--- src/rtl/led_matrix_scan_if.sv ---
// Frame handshake between an image producer (master) and led_matrix_scan (slave).
interface led_matrix_scan_if;
  logic         frame_valid;
  logic [383:0] frame_data;
  logic         frame_ready;

  modport master (
    output frame_valid,
    output frame_data,
    input  frame_ready
  );

  modport slave (
    input  frame_valid,
    input  frame_data,
    output frame_ready
  );
endinterface

--- src/rtl/led_matrix_scan.sv ---
// 16x24 LED panel scanner: per row, serial column shift, latch, then timed display.
// Optional LMS_DOUBLE_BUFFER_EN adds a shadow frame buffer so frame_ready stays high.
module led_matrix_scan #(
  parameter int unsigned CLK_DIV  = 4,
  parameter int unsigned ROW_HOLD = 1000
) (
  input  logic             clk,
  input  logic             rst_n,
  led_matrix_scan_if.slave frame_if,
  output logic             ser_data,
  output logic             ser_clk,
  output logic             ser_latch,
  output logic [3:0]       row_sel,
  output logic             oe_n,
  output logic             frame_done
);

  typedef enum logic [1:0] {IDLE, SHIFT, LATCH, DISPLAY} state_t;

  localparam logic [7:0]  DIV_LAST  = 8'(CLK_DIV - 1);
  localparam logic [15:0] HOLD_LAST = 16'(ROW_HOLD - 1);
  localparam logic [5:0]  HALF_LAST = 6'd47;

  state_t       state, state_nxt;
  logic [7:0]   div_cnt, div_cnt_nxt;
  logic [5:0]   half, half_nxt;
  logic [15:0]  hold_cnt, hold_cnt_nxt;
  logic [3:0]   row, row_nxt;
  logic [383:0] active;
  logic         pending;
  logic         accept;
  logic         row0_start;
  logic         latch_enter;
  logic [8:0]   bit_idx;

`ifdef LMS_DOUBLE_BUFFER_EN
  assign frame_if.frame_ready = rst_n;
`else
  assign frame_if.frame_ready = rst_n & ((state == IDLE) | ((state == DISPLAY) & (row == 4'd15)));
`endif

  assign accept = frame_if.frame_valid & frame_if.frame_ready;

  always_comb begin
    state_nxt    = state;
    div_cnt_nxt  = div_cnt;
    half_nxt     = half;
    hold_cnt_nxt = hold_cnt;
    row_nxt      = row;
    row0_start   = 1'b0;
    latch_enter  = 1'b0;
    frame_done   = 1'b0;
    unique case (state)
      IDLE: begin
        if (pending) begin
          state_nxt   = SHIFT;
          row_nxt     = '0;
          div_cnt_nxt = '0;
          half_nxt    = '0;
          row0_start  = 1'b1;
        end
      end
      SHIFT: begin
        // half counts ser_clk half-periods: bit = half/2, ser_clk = half[0]
        if (div_cnt == DIV_LAST) begin
          div_cnt_nxt = '0;
          if (half == HALF_LAST) begin
            state_nxt   = LATCH;
            latch_enter = 1'b1;
          end else begin
            half_nxt = half + 6'd1;
          end
        end else begin
          div_cnt_nxt = div_cnt + 8'd1;
        end
      end
      LATCH: begin
        state_nxt    = DISPLAY;
        hold_cnt_nxt = '0;
      end
      DISPLAY: begin
        if (hold_cnt == HOLD_LAST) begin
          state_nxt   = SHIFT;
          row_nxt     = row + 4'd1;
          div_cnt_nxt = '0;
          half_nxt    = '0;
          row0_start  = (row == 4'd15);
          frame_done  = (row == 4'd15);
        end else begin
          hold_cnt_nxt = hold_cnt + 16'd1;
        end
      end
      default: state_nxt = IDLE;
    endcase
  end

  always_ff @(posedge clk or negedge rst_n) begin
    if (!rst_n) begin
      state    <= IDLE;
      div_cnt  <= '0;
      half     <= '0;
      hold_cnt <= '0;
      row      <= '0;
    end else begin
      state    <= state_nxt;
      div_cnt  <= div_cnt_nxt;
      half     <= half_nxt;
      hold_cnt <= hold_cnt_nxt;
      row      <= row_nxt;
    end
  end

  always_ff @(posedge clk or negedge rst_n) begin
    if (!rst_n) begin
      row_sel <= '0;
    end else if (latch_enter) begin
      row_sel <= row;
    end
  end

  // Column 23 goes out first, so the bit index counts down through the row.
  assign bit_idx   = 9'(row) * 9'd24 + 9'd23 - 9'(half[5:1]);
  assign ser_clk   = (state == SHIFT) & half[0];
  assign ser_data  = (state == SHIFT) & active[bit_idx];
  assign ser_latch = (state == LATCH);
  assign oe_n      = (state != DISPLAY);

`ifdef LMS_DOUBLE_BUFFER_EN
  logic [383:0] shadow;

  // A capture on the row-0 start edge lands in shadow for the following frame.
  always_ff @(posedge clk or negedge rst_n) begin
    if (!rst_n) begin
      active  <= '0;
      shadow  <= '0;
      pending <= 1'b0;
    end else begin
      if (row0_start && pending) begin
        active <= shadow;
      end
      if (accept) begin
        shadow  <= frame_if.frame_data;
        pending <= 1'b1;
      end else if (row0_start) begin
        pending <= 1'b0;
      end
    end
  end
`else
  // Single buffer: writes only happen while no row is being shifted out.
  always_ff @(posedge clk or negedge rst_n) begin
    if (!rst_n) begin
      active  <= '0;
      pending <= 1'b0;
    end else begin
      if (accept) begin
        active  <= frame_if.frame_data;
        pending <= 1'b1;
      end else if (row0_start) begin
        pending <= 1'b0;
      end
    end
  end
`endif

endmodule

--- src/flat_wrapper.sv ---
// flat-port wrapper written by rule: the top's interface ports become plain ports
module led_matrix_scan_flat 
#(
  parameter int unsigned CLK_DIV  = 4,
  parameter int unsigned ROW_HOLD = 1000
)
  (clk, rst_n, ser_data, ser_clk, ser_latch, row_sel, oe_n, frame_done, frame_if_frame_valid, frame_if_frame_data, frame_if_frame_ready);
  led_matrix_scan_if frame_if_i ();
  input  logic clk;
  input  logic rst_n;
  output logic ser_data;
  output logic ser_clk;
  output logic ser_latch;
  output logic [3:0] row_sel;
  output logic oe_n;
  output logic frame_done;
  input wire logic [$bits(frame_if_i.frame_valid)-1:0] frame_if_frame_valid;
  input wire logic [$bits(frame_if_i.frame_data)-1:0] frame_if_frame_data;
  output wire logic [$bits(frame_if_i.frame_ready)-1:0] frame_if_frame_ready;
  assign frame_if_i.frame_valid = frame_if_frame_valid;
  assign frame_if_i.frame_data = frame_if_frame_data;
  assign frame_if_frame_ready = frame_if_i.frame_ready;
  led_matrix_scan #(.CLK_DIV(CLK_DIV), .ROW_HOLD(ROW_HOLD)) u_core (.clk(clk), .rst_n(rst_n), .frame_if(frame_if_i), .ser_data(ser_data), .ser_clk(ser_clk), .ser_latch(ser_latch), .row_sel(row_sel), .oe_n(oe_n), .frame_done(frame_done));
endmodule
--- config.mk ---
export PLATFORM = ihp-sg13g2
export DESIGN_NAME = led_matrix_scan_flat
export DESIGN_NICKNAME = d
export VERILOG_FILES = /design/src/rtl/led_matrix_scan_if.sv /design/src/rtl/led_matrix_scan.sv /design/src/flat_wrapper.sv
export SDC_FILE = /design/constraint.sdc
export NUM_CORES = 1
export LEC_CHECK = 0
export ABC_AREA = 1
export BUFFER_PORTS_ARGS = -buffer_cell sg13g2_buf_2
export CORE_UTILIZATION = 42
export DETAILED_ROUTE_END_ITERATION = 6
export MAX_ROUTING_LAYER = Metal4
export PLACE_DENSITY_LB_ADDON = 0.2
export SYNTH_ARGS = -nofsm -noshare
export SYNTH_HDL_FRONTEND = slang
export SYNTH_SLANG_ARGS = --single-unit
export TNS_END_PERCENT = 10
--- constraint.sdc ---
create_clock -name clk -period 1.71 [get_ports clk]
set_clock_uncertainty 0.05 [all_clocks]
set_input_delay 0.0855 -clock clk [delete_from_list [all_inputs] [get_ports clk]]
set_output_delay 0.0855 -clock clk [all_outputs]
set_load 0.005 [all_outputs]
== Word-level counts from Yosys, hierarchy flattened ==
Cells that the tools add are included.
Widths: inputs -> output; s select.
Word-level totals
  register bits after elaboration: 425
  output and inout bits: 10
Operators by class
  $add $sub $neg: 6
  $mul: 1
  magnitude comparators: 1
  equal/unequal tests: 14
  muxes and demuxes: 30
  bitwise logic cells: 6
  reductions and logical operators: 10
Operators by type and width (number)
  $pmux 16 s2: 1
  $mux 6: 4
  $mux 8: 3
  $pmux 8 s3: 1
  $pmux 6 s3: 1
  $add 16x1->16 const B: 1
  $eq 16x10->1 const B: 1
  $mux 16: 1
  $lt 9x10->1 const B: 1
  $add 9x5->9 const B: 1
  $bmux 1 s9: 1
  $mux 1: 9
  $sub 9x5->9: 1
  $add 8x1->8 const B: 1
  $eq 8x2->1 const B: 1
  $mux 2: 4
  $mux 4: 2
  $ne 2x2->1 const B: 4
  $pmux 2 s4: 1
  $pmux 4 s2: 1
  $add 6x1->6 const B: 1
  $eq 6x6->1 const B: 1
  $mul 4x2->6 const B: 1
  $ne 2x1->1 const B: 3
  other kinds (14): 22

== Depth between registers and ports, before layout ==
Gate-level depths: netlist of run 1.
  depth in word-level cells: 6
  gate-level depth with buffers: 15
  mapped depth without buffers: 14

== Worst setup path after synthesis of run 1 ==
No wires, ideal clock.
  path kind: register -> output
  start: register u_core.row[1]
  end: output ser_data
  arrival time: 1345 ps
  path slack: 230 ps
  stages on the path, launching flop included: 14
  path buffers: 2
  cell sequence: dfrbpq_1 buf_16 xnor2_1 xnor2_1 xnor2_1 inv_4 buf_8 nand3_1 nand3_1 nand3_1 nand2_2 nand2_2 nand3_1 a21oi_2
Between the ends
  longest elaborated chain between the ends: 6
Ends and longest elaborated chain
  from (decl): RTL line led_matrix_scan.sv:28  | logic [3:0] row, row_nxt;
  from (signal assigned): RTL line led_matrix_scan.sv:109  | row <= row_nxt;
  $mul 4x2->6: RTL line led_matrix_scan.sv:122  | assign bit_idx = 9'(row) * 9'd24 + 9'd23 - 9'(half[5:1]);
  $add 9x5->9: RTL line led_matrix_scan.sv:122
  $sub 9x5->9: RTL line led_matrix_scan.sv:122
  $bmux 1 s9: RTL line led_matrix_scan.sv:124  | assign ser_data = (state == SHIFT) & active[bit_idx];
  $mux 1 (implied by the code): RTL line led_matrix_scan.sv:124
  $and 1x1->1: RTL line led_matrix_scan.sv:124
  to (decl): RTL line flat_wrapper.sv:11  | output logic ser_data;
No other way between the ends. The select of a mux whose other input is x is not followed.

== Worst setup path in the final report of run 1 ==
  start: register u_core.half[3]
  end: output ser_data
Between the ends
  longest elaborated chain between the ends: 4
Ends and longest elaborated chain
  from (decl): RTL line led_matrix_scan.sv:26  | logic [5:0] half, half_nxt;
  from (signal assigned): RTL line led_matrix_scan.sv:107  | half <= half_nxt;
  $sub 9x5->9: RTL line led_matrix_scan.sv:122
  $bmux 1 s9: RTL line led_matrix_scan.sv:124
  $mux 1 (implied by the code): RTL line led_matrix_scan.sv:124
  $and 1x1->1: RTL line led_matrix_scan.sv:124
No other way between the ends. The select of a mux whose other input is x is not followed.

==> run summary, run 1 <==
Syn Area/Cell -> 17.5 sq um
Clk sinks -> 425
Setup ws final -> -0.343 ns
Crit-path max cell delay -> 0.23 ns
Core area -> 0.0900 sq mm
Max-fanout violation count -> 0
Antenna diodes -> 0
Initial antenna violation count -> 0
Post-Layout Inst Area -> 0.0555 sq mm
Register area -> 0.0208 sq mm
Ports -> 397
DRT Wirelength -> 106 mm
Cts bufs inserted -> 63
Syn Std Cell Area -> 0.0383 sq mm
Pleak -> 2710 nW
H-tree depth -> 3
CTS Buffer Depth -> 3
Ratio of final minimum period to clock period -> 1.20
Yosys reg bits -> 425
TritonCTS clock tree -> done
Largest net degree at the start of global routing -> 9
Synth top area cells -> dfrbpq_1 (54%), mux2_1 (12%), nand3_1 (6.7%)
Clk slew on worst S/H paths -> 0.03 ns
Die area -> 0.114 sq mm
Post-layout min period -> 2.05 ns
Number of DRC markers in iteration 0 -> 1095
CP Cell Sequence -> buf_8 > buf_1 > buf_4 > buf_2 > nand2b_1 > nand3_1 > nand3_1 > nand3_1 > nand3_1 > nand3_1 > nand3_1 > nand3_1 > a21oi_2 > buf_8
Placer Congestion -> 0.722
First-pass GRT wire length -> 154 mm
Final Util -> 0.616
Post-synthesis sequential area ratio -> 0.543
DRT Pass-1 Iters -> 5
Wire length on Metal2 -> 57.0 mm
Most area-hungry cell type in the Yosys netlist -> dfrbpq_1
HP Class -> in -> reg
Yosys cell types -> 29
Post-synth top area share -> 0.543
DR WL Metal4 -> 4.43 mm
Routed Antenna Nets -> 0
Clk root buf -> buf_16
Total track usage -> 0.162
Worst slew pin tran -> 0.277 ns
Nets@finish -> 3676
Die span in x -> 337 microns
Post-synth net total -> 2576
Max VDD drop -> 8330 uV
Via density -> 5.92
CP Data Arrival Time -> 1.92 ns
Cell Pwr Density -> 427 mW/mm^2
Final slew viol count -> 0
Worst setup path class -> reg -> out
Final hold vios -> 0
Worst path slowest cell -> nand3_1
Vias in the first global route -> 20500
Critical path peak fanout -> 8
Die H -> 337 microns
Drt drc -> 0
Area grow syn2layout -> 44.8%
Share of post-route cells with drive strength above 1 -> 0.225
Max-cap violations -> 0
Initial cell density of the core -> 0.426
RSZ-0062 raised after global routing -> true
Taps Inserted -> 0
Gr ovfl total -> 0
Post-synth top flop -> dfrbpq_1
Final HPWL DP -> 77.7 mm
Port Buffers -> 396
Syn Inst Count -> 2189
Setup WS pre-CTS -> -0.329 ns
Metal3 Wirelength -> 44.3 mm
Worst Path Required -> 1.57 ns
DR WL/cell -> 32.1 microns
Placed Area -> 0.0448 sq mm
CP Launch Type -> flip-flop
Outcome -> finished with violations
Fillers -> 4309
Vias -> 19500
Synth warn -> 1
Worst skew pair latency -> 0.29 ns
Rows -> 79
Failing checks -> negative setup slack
Area of the multi-input gates -> 0.0149 sq mm
Setup_tns -> -0.343 ns
# setup viols final -> 1
Worst Setup End Kind -> primary output
Highest Clock Rate -> 0.487 GHz
Rel. slew slack -> 0.889
Crit path top cell by count -> nand3_1
-- Yosys cell counts, types with 29 or more instances --
master / count
buf_2: 73
o21ai_1: 118
nand2_1: 156
buf_4: 29
nand2b_1: 163
inv_1: 179
dfrbpq_1: 425
nor2_1: 161
buf_1: 46
mux2_1: 256
a21oi_1: 229
nand3_1: 281
-- what timing repair did --
item                       4_1_cts  5_1_grt
hold endpoints to repair       384        0
setup endpoints to repair       35      178
setup buffers                    6       27
hold buffers                   384        0
pin swaps                       24       11
gates resized for setup         31      140
-- flip-flops by register name (all words and copies together) (netlist names) --
signal           flops
u_core.active      384
u_core.div_cnt       8
u_core.half          6
u_core.hold_cnt     16
u_core.pending       1
u_core.row           4
u_core.row_sel       4
u_core.state         2
-- power by group --
part	internal, mW	switching (mW)
sequential	13.5	0.110
clock	5.61	2.98
combinational	0.937	0.535
total	20.1	3.63
-- metal layers --
layer,part of all wire,track usage
Metal4,0.042,0.00763
Metal2,0.54,0.297
Metal5,0,-
Metal3,0.42,0.178
-- kinds of logic (layout without fill, tap and decap cells) --
| kind of cell | count (synthesis) | after routing | share of synthesized area |
|---|---|---|---|
| AND/OR/NAND/NOR | 798 | 798 | 0.176 |
| flip-flops | 425 | 425 | 0.543 |
| AO/OA/AOI/OAI | 355 | 355 | 0.0846 |
| buffers and inverters | 343 | 1445 | 0.0707 |
| multiplexers | 256 | 256 | 0.121 |
| XOR/XNOR | 12 | 12 | 0.00455 |
-- critical path, delay by kind of cell, from the launching register on --
kind	cells	cell delay (ns)
AOI/OAI and AO/OA	1	0.09
DFF	1	0.20
buffers and inverters	5	0.48
and+or+nand+nor	8	0.85
-- worst paths after layout --
check | start | to | slack [ns] | cells after the start
setup reg to reg | u_core.row[0] | u_core.active[48] | 0.03 | 15
min in group asynchronous | rst_n | u_core.active[205] | 0.33 | 3
setup / recovery | u_core.half[3] | ser_data | -0.34 | 14
hold reg to reg | u_core.div_cnt[7] | u_core.div_cnt[7] | 0.24 | 2
hold / removal | frame_if_frame_valid | u_core.active[283] | 0.21 | 6
max in group asynchronous | rst_n | u_core.active[332] | 0.63 | 6
-- metrics by stage --
stage	cells	hold WS [ns]	power, mW
floorplan	2189	0.133	14.0
global placement	2821	0.214	14.6
detailed placement	2824	0.216	14.6
CTS	3279	0.119	23.7
global route	3291	0.205	24.2
finish	3291	0.210	23.7
-- cells in the final DEF, fill, tap and decap left out, drive strengths merged --
| cell type | netlist | routed |
|---|---|---|
| xor2 | 4 | 4 |
| xnor2 | 8 | 8 |
| a21oi | 231 | 231 |
| nor2 | 165 | 165 |
| nor2b | 5 | 5 |
| nand2 | 163 | 163 |
| and2 | 1 | 1 |
| nand3b | 1 | 1 |
| dfrbpq | 425 | 425 |
| mux2 | 256 | 256 |
| o21ai | 118 | 118 |
| a22oi | 6 | 6 |
| nand2b | 163 | 163 |
| buf | 157 | 874 |
| dlygate4sd3 | 0 | 384 |
| inv | 186 | 187 |
| nor3 | 7 | 7 |
| nand3 | 281 | 281 |
| nand4 | 8 | 8 |
| nor4 | 4 | 4 |
-- final cells by class --
cell class                      count  area share
Inverter                          186      0.0189
Sequential cell                   425       0.375
Clock buffer                       66      0.0540
Clock inverter                      1   0.0000981
Timing Repair Buffer             1192       0.283
Multi-Input combinational cell   1421       0.269
Note: power is estimated with default switching activity, not from simulation.
==> run 2, diff against run 1 <==
- CORE_UTILIZATION: 42 -> 35
- RECOVER_POWER: default -> 25
==> run summary, run 2 (synthesis gave the netlist of run 1 again) <==
Pleak -> 3840 nW (was 2710 nW)
TritonCTS clock tree -> done (unchanged)
Worst setup path class -> reg -> out (unchanged)
Failing checks -> negative setup slack (unchanged)
Setup ws final -> -0.415 ns (was -0.343 ns)
Core area -> 0.109 sq mm (was 0.0900 sq mm)
Cell Pwr Density -> 430 mW/mm^2 (was 427 mW/mm^2)
Most frequent cells in the layout -> buf_2 (478), dfrbpq_1 (421), dlygate4sd3_1 (384) (was buf_2 (457), dfrbpq_1 (420), dlygate4sd3_1 (384))
Clk slew on worst S/H paths -> 0.03 ns (about the same)
Clk root buf -> buf_16 (unchanged)
Worst Setup End Kind -> primary output (unchanged)
Number of DRC markers in iteration 0 -> 1084 (was 1095)
# setup viols final -> 1 (unchanged)
Setup_tns -> -0.415 ns (was -0.343 ns)
Worst slew pin tran -> 0.305 ns (was 0.277 ns)
Taps Inserted -> 0 (unchanged)
Die H -> 366 microns (was 337 microns)
Outcome -> finished with violations (unchanged)
Placer Congestion -> 0.698 (was 0.722)
Rel. slew slack -> 0.878 (was 0.889)
Total track usage -> 0.142 (was 0.162)
Share of post-route cells with drive strength above 1 -> 0.215 (was 0.225)
Critical path launch point -> u_core.half[3] (unchanged)
Nets@finish -> 3726 (was 3676)
HP Class -> in -> reg (unchanged)
Post-layout min period -> 2.13 ns (was 2.05 ns)
Commonest non-fill, non-tap cell in the layout -> buf_2 (unchanged)
Max VDD drop -> 21900 uV (was 8330 uV)
First-pass GRT wire length -> 158 mm (was 154 mm)
Ports -> 397 (unchanged)
Clk sinks -> 425 (unchanged)
Overall Power -> 23.7 mW (about the same)
Worst Path Required -> 1.57 ns (about the same)
Max-cap violations -> 0 (unchanged)
Final HPWL DP -> 82.0 mm (was 77.7 mm)
Highest Clock Rate -> 0.471 GHz (was 0.487 GHz)
Antenna diodes -> 0 (unchanged)
Top reg by flops -> u_core.active (unchanged)
Register area -> 0.0208 sq mm (about the same)
Final slew viol count -> 0 (unchanged)
Post-Layout Inst Area -> 0.0552 sq mm (was 0.0555 sq mm)
Port Buffers -> 396 (unchanged)
Reg2reg setup slack -> 0.10 ns (was 0.03 ns)
Hold path startpoint -> frame_if_frame_valid (unchanged)
Ratio of final minimum period to clock period -> 1.24 (was 1.20)
Hold slack -> 0.176 ns (was 0.210 ns)
Final hold vios -> 0 (unchanged)
Die span in x -> 366 microns (was 337 microns)
CP Launch Type -> flip-flop (unchanged)
Initial antenna violation count -> 0 (unchanged)
Max-fanout violation count -> 0 (unchanged)
Metal3 Wirelength -> 45.8 mm (was 44.3 mm)
Cts bufs inserted -> 63 (unchanged)
CTS Buffer Depth -> 3 (unchanged)
H-tree depth -> 3 (unchanged)
Placed Area -> 0.0452 sq mm (was 0.0448 sq mm)
Routed Antenna Nets -> 0 (unchanged)
Critical path peak fanout -> 7 (was 8)
Max reg flops -> 384 (unchanged)
Setup WS pre-CTS -> -0.467 ns (was -0.329 ns)
Via density -> 5.80 (was 5.92)
Die area -> 0.134 sq mm (was 0.114 sq mm)
Initial cell density of the core -> 0.353 (was 0.426)
DRT Wirelength -> 108 mm (was 106 mm)
Gr ovfl total -> 0 (unchanged)
Area grow syn2layout -> 44.0% (was 44.8%)
Largest net degree at the start of global routing -> 9 (unchanged)
RSZ-0062 raised after global routing -> true (unchanged)
Crit Reg-Reg Startpoint -> u_core.row[1] (was u_core.row[0])
Largest registers -> u_core.active: 384 flops, u_core.hold_cnt: 16 flops, u_core.div_cnt: 8 flops (unchanged)
Vias -> 19400 (was 19500)
DR WL/cell -> 32.2 microns (was 32.1 microns)
CP Data Arrival Time -> 1.99 ns (was 1.92 ns)
Drt drc -> 0 (unchanged)
DRT Pass-1 Iters -> 4 (was 5)
Area of the multi-input gates -> 0.0148 sq mm (was 0.0149 sq mm)
Wire length on Metal2 -> 58.7 mm (was 57.0 mm)
DR WL Metal4 -> 3.08 mm (was 4.43 mm)
Rows -> 87 (was 79)
Worst skew pair latency -> 0.29 ns (about the same)
Vias in the first global route -> 20900 (was 20500)
Fillers -> 5932 (was 4309)
[run 2: metal layers]
layer / share of wire / GRT usage
Metal5: 0 / -
Metal4: 0.029 / 0.00321
Metal3: 0.43 / 0.160
Metal2: 0.55 / 0.259
[run 2: path summary, 6_finish.rpt]
| path | to | cells after the start |
|---|---|---|
| min in group asynchronous | u_core.active[240] | 3 |
| worst min register to register | u_core.div_cnt[6] | 2 |
| worst max register to register | u_core.active[314] | 14 |
| worst max-delay path | ser_data | 16 |
| max in group asynchronous | u_core.active[3] | 6 |
| worst min-delay path | u_core.active[206] | 6 |
[run 2: final cells by class]
class	count	area share
clock inverters	1	0.0000987
multi-input cells	1421	0.269
inverters	186	0.0189
repair buffers	1242	0.280
flip-flops and latches	425	0.378
clock buffers	66	0.0543
[run 2: repair_timing]
item | in CTS | in global routing
gates resized for setup | 66 | 26
pin swaps | 10 | 10
setup endpoints to repair | 387 | 400
setup buffers | 27 | 17
hold endpoints to repair | 384 | 0
hold buffers | 384 | 0
[run 2: critical path: stages, from the launching register on]
cell and delay (ns):
dfrbpq_2 0.20, buf_8 0.09, buf_16 0.08, buf_16 0.08, buf_1 0.07, o21ai_1 0.12, nand2_1 0.07, nand3_1 0.05
nand3_1 0.18, nand3_1 0.11, nand3_1 0.10, nand3_1 0.07, nand2_2 0.05, nand2_2 0.03, nand3_1 0.12, a21oi_2 0.15
buf_2 0.11
[run 2: through the flow]
stage	util	instances
4_1_cts	0.507	3348
3_5_place_dp	0.416	2877
5_1_grt	0.508	3341
3_3_place_gp	0.416	2873
2_1_floorplan	-	2189
6_report	0.508	3341
[run 2: report_power, final]
group          total, mW  internal (mW)  switching [mW]
Clock               8.63           5.61            3.02
Sequential          13.6           13.5           0.107
Combinational       1.46          0.928           0.529
==> run 3, diff against run 2 <==
- ABC_AREA: 1 -> 0
==> run summary, run 3 <==
CP endpoint -> ser_data (unchanged)
Post-synth top flop -> dfrbpq_1 (unchanged)
Max-cap violations -> 0 (unchanged)
CP Data Arrival Time -> 2.02 ns (was 1.99 ns)
Max reg flops -> 384 (unchanged)
Syn Area/Cell -> 26.8 sq um (was 17.5 sq um)
Die span in x -> 360 microns (was 366 microns)
Post-synth top area share -> 0.563 (was 0.543)
Final HPWL DP -> 70.5 mm (was 82.0 mm)
Initial antenna violation count -> 0 (unchanged)
Most frequent cells in the layout -> buf_2 (445), dfrbpq_1 (423), mux2_1 (400) (was buf_2 (478), dfrbpq_1 (421), dlygate4sd3_1 (384))
Final hold vios -> 0 (unchanged)
Critical path launch point -> u_core.row[0] (was u_core.half[3])
DR WL/cell -> 38.4 microns (was 32.2 microns)
Top reg by flops -> u_core.active (unchanged)
Yosys reg bits -> 425 (unchanged)
RSZ-0062 raised after global routing -> true (unchanged)
HP Class -> in -> reg (unchanged)
H-tree depth -> 3 (unchanged)
Via density -> 6.05 (was 5.80)
Routed Antenna Nets -> 0 (unchanged)
Antenna diodes -> 0 (unchanged)
Synth top area cells -> dfrbpq_1 (56%), mux2_1 (20%), mux4_1 (11%) (was dfrbpq_1 (54%), mux2_1 (12%), nand3_1 (6.7%))
Reg2reg setup slack -> 0.09 ns (was 0.10 ns)
FF-to-FF path depth -> 11 (was 14)
Worst Setup End Kind -> primary output (unchanged)
Syn Inst Count -> 1379 (was 2189)
Rel. slew slack -> 0.863 (was 0.878)
Setup WS pre-CTS -> -0.292 ns (was -0.467 ns)
Setup ws final -> -0.442 ns (was -0.415 ns)
Worst Path Required -> 1.57 ns (about the same)
CP Launch Type -> flip-flop (unchanged)
Cell Pwr Density -> 467 mW/mm^2 (was 430 mW/mm^2)
TritonCTS clock tree -> done (unchanged)
Gr ovfl total -> 0 (unchanged)
Crit Reg-Reg Startpoint -> u_core.row[0] (was u_core.row[1])
# setup viols final -> 1 (unchanged)
DRT Wirelength -> 92.9 mm (was 108 mm)
Yosys cell types -> 35 (was 29)
Crit-path max cell delay -> 0.23 ns (was 0.20 ns)
Nets@finish -> 2802 (was 3726)
Worst skew pair latency -> 0.29 ns (about the same)
Critical path peak fanout -> 5 (was 7)
Core area -> 0.104 sq mm (was 0.109 sq mm)
Worst slew pin tran -> 0.343 ns (was 0.305 ns)
Die area -> 0.130 sq mm (was 0.134 sq mm)
Most area-hungry cell type in the Yosys netlist -> dfrbpq_1 (unchanged)
Port Buffers -> 396 (unchanged)
Syn Std Cell Area -> 0.0370 sq mm (was 0.0383 sq mm)
Largest registers -> u_core.active: 384 flops, u_core.hold_cnt: 16 flops, u_core.div_cnt: 8 flops (unchanged)
Count leader, synth -> dfrbpq_1 (unchanged)
Setup_tns -> -0.442 ns (was -0.415 ns)
Worst setup path class -> reg -> out (unchanged)
Cts bufs inserted -> 63 (unchanged)
Area grow syn2layout -> 38.9% (was 44.0%)
Vias in the first global route -> 17000 (was 20900)
Placer Congestion -> 0.783 (was 0.698)
Outcome -> finished with violations (unchanged)
Max VDD drop -> 7220 uV (was 21900 uV)
Post-layout min period -> 2.15 ns (was 2.13 ns)
Commonest non-fill, non-tap cell in the layout -> buf_2 (unchanged)
Share of post-route cells with drive strength above 1 -> 0.251 (was 0.215)
Number of DRC markers in iteration 0 -> 587 (was 1084)
Failing checks -> negative setup slack (unchanged)
Top post-synthesis cells by count -> dfrbpq_1 (425), mux2_1 (400), mux4_1 (104), o21ai_1 (58), buf_8 (52) (was dfrbpq_1 (425), nand3_1 (281), mux2_1 (256), a21oi_1 (229), inv_1 (179))
CP Cell Sequence -> buf_1 > xnor2_1 > buf_2 > buf_8 > buf_2 > nand2_1 > o21ai_1 > a221oi_1 > buf_2 > a21o_1 > a22oi_1 > a221oi_1 > o21ai_1 > buf_2 (was buf_8 > buf_16 > buf_16 > buf_1 > o21ai_1 > nand2_1 > nand3_1 > nand3_1 > nand3_1 > nand3_1 > nand3_1 > nand2_2 > nand2_2 > nand3_1 > a21oi_2 > buf_2)
Ratio of final minimum period to clock period -> 1.26 (was 1.24)
Clk slew on worst S/H paths -> 0.03 ns (about the same)
Pleak -> 3810 nW (was 3840 nW)
Clk root buf -> buf_16 (unchanged)
First-pass GRT wire length -> 135 mm (was 158 mm)
DRT Pass-1 Iters -> 5 (was 4)
Ports -> 397 (unchanged)
Crit path top cell by count -> buf_2 (was nand3_1)
Final slew viol count -> 0 (unchanged)
Rows -> 85 (was 87)
Initial cell density of the core -> 0.355 (was 0.353)
Drt drc -> 0 (unchanged)
Worst Hold Depth -> 5 (was 6)
Post-synthesis sequential area ratio -> 0.563 (was 0.543)
Worst path slowest cell -> o21ai_1 (was dfrbpq_2)
Die H -> 360 microns (was 366 microns)
FF-to-FF End -> u_core.active[59] (was u_core.active[314])
CTS Buffer Depth -> 3 (unchanged)
Post-synth net total -> 1766 (was 2576)
Highest Clock Rate -> 0.465 GHz (was 0.471 GHz)
Synth warn -> 1 (unchanged)
Largest net degree at the start of global routing -> 9 (unchanged)
Taps Inserted -> 0 (unchanged)
Clk sinks -> 425 (unchanged)
Vias -> 14600 (was 19400)
Total track usage -> 0.126 (was 0.142)
Max-fanout violation count -> 0 (unchanged)
==> run 3: changes by cell type in the layout (fill, tap and decap cells not counted), sizes merged, moves of 13 or more <==
cell / change
mux4: +104
and2: +13
nand2: -122
inv: -168
nand3: -260
nor2: -122
mux2: +144
a21oi: -208
o21ai: -60
buf: -151
nand2b: -144
==> run 3: where the power goes <==
group	total (mW)	internal (mW)	switching [mW]
clock	8.61	5.61	3.00
sequential	14.0	13.8	0.125
combinational	1.42	0.954	0.463
total	24.0	20.4	3.59
==> run 3: layout make-up <==
| type | count | area [sq um] |
|---|---|---|
| clock buffer | 66 | 2990 |
| clock inverter | 1 | 5.44 |
| inverter | 18 | 102 |
| timing repair buffer | 1091 | 13200 |
| sequential | 425 | 20800 |
| multi-input combinational | 816 | 14200 |
| fill | 5467 | 52900 |
==> run 3: critical path: cells and delay by family, from the launching register on <==
family | cells | cell delay [ns]
compound gates | 6 | 0.68
buf+inv | 6 | 0.64
flops | 1 | 0.21
xor+xnor | 1 | 0.09
simple gates | 1 | 0.09
==> run 3: per-stage QoR <==
| stage | hold WS [ns] | std cells | power [mW] | util | area (sq um) |
|---|---|---|---|---|---|
| floorplan | 0.133 | 1379 | 14.3 | - | 37000 |
| global route | 0.150 | 2417 | 24.5 | 0.493 | 51400 |
| global placement | 0.227 | 1958 | 14.9 | 0.401 | 41800 |
| CTS | 0.213 | 2414 | 24.1 | 0.492 | 51300 |
| detailed placement | 0.229 | 1958 | 14.9 | 0.401 | 41800 |
| finish | 0.187 | 2417 | 24.0 | 0.493 | 51400 |
==> run 3: logic make-up after synthesis <==
kind of cell	share of synthesized area
AOI/OAI and AO/OA	0.0289
xor gates and xnor gates	0.00667
buffers and inverters	0.0536
DFF	0.563
muxes	0.304
and+or+nand+nor	0.0441
==> run 3: how the worst min path moves through the flow <==
stage,startpoint,end
detailed placement,frame_if_frame_data[259],u_core.active[259]
global route,frame_if_frame_valid,u_core.pending
finish,frame_if_frame_valid,u_core.pending
floorplan,rst_n,u_core.active[0]
CTS,frame_if_frame_valid,u_core.pending
global placement,frame_if_frame_data[312],u_core.active[312]
==> run 3: layer usage <==
| layer | vias to the layer above | wire length [microns] | track usage |
|---|---|---|---|
| Metal5 | - | 0 | - |
| Metal1 | 7608 | - | - |
| Metal4 | 0 | 941 | 0.00110 |
| Metal3 | 149 | 49900 | 0.177 |
| Metal2 | 6875 | 42100 | 0.187 |
==> run 3: repair_timing <==
action | in CTS | in global routing
setup buffers | 6 | 3
resized for setup | 32 | 23
hold endpoints to repair | 384 | 0
pin swaps | 10 | 7
hold buffers | 384 | 0
setup endpoints to repair | 237 | 362
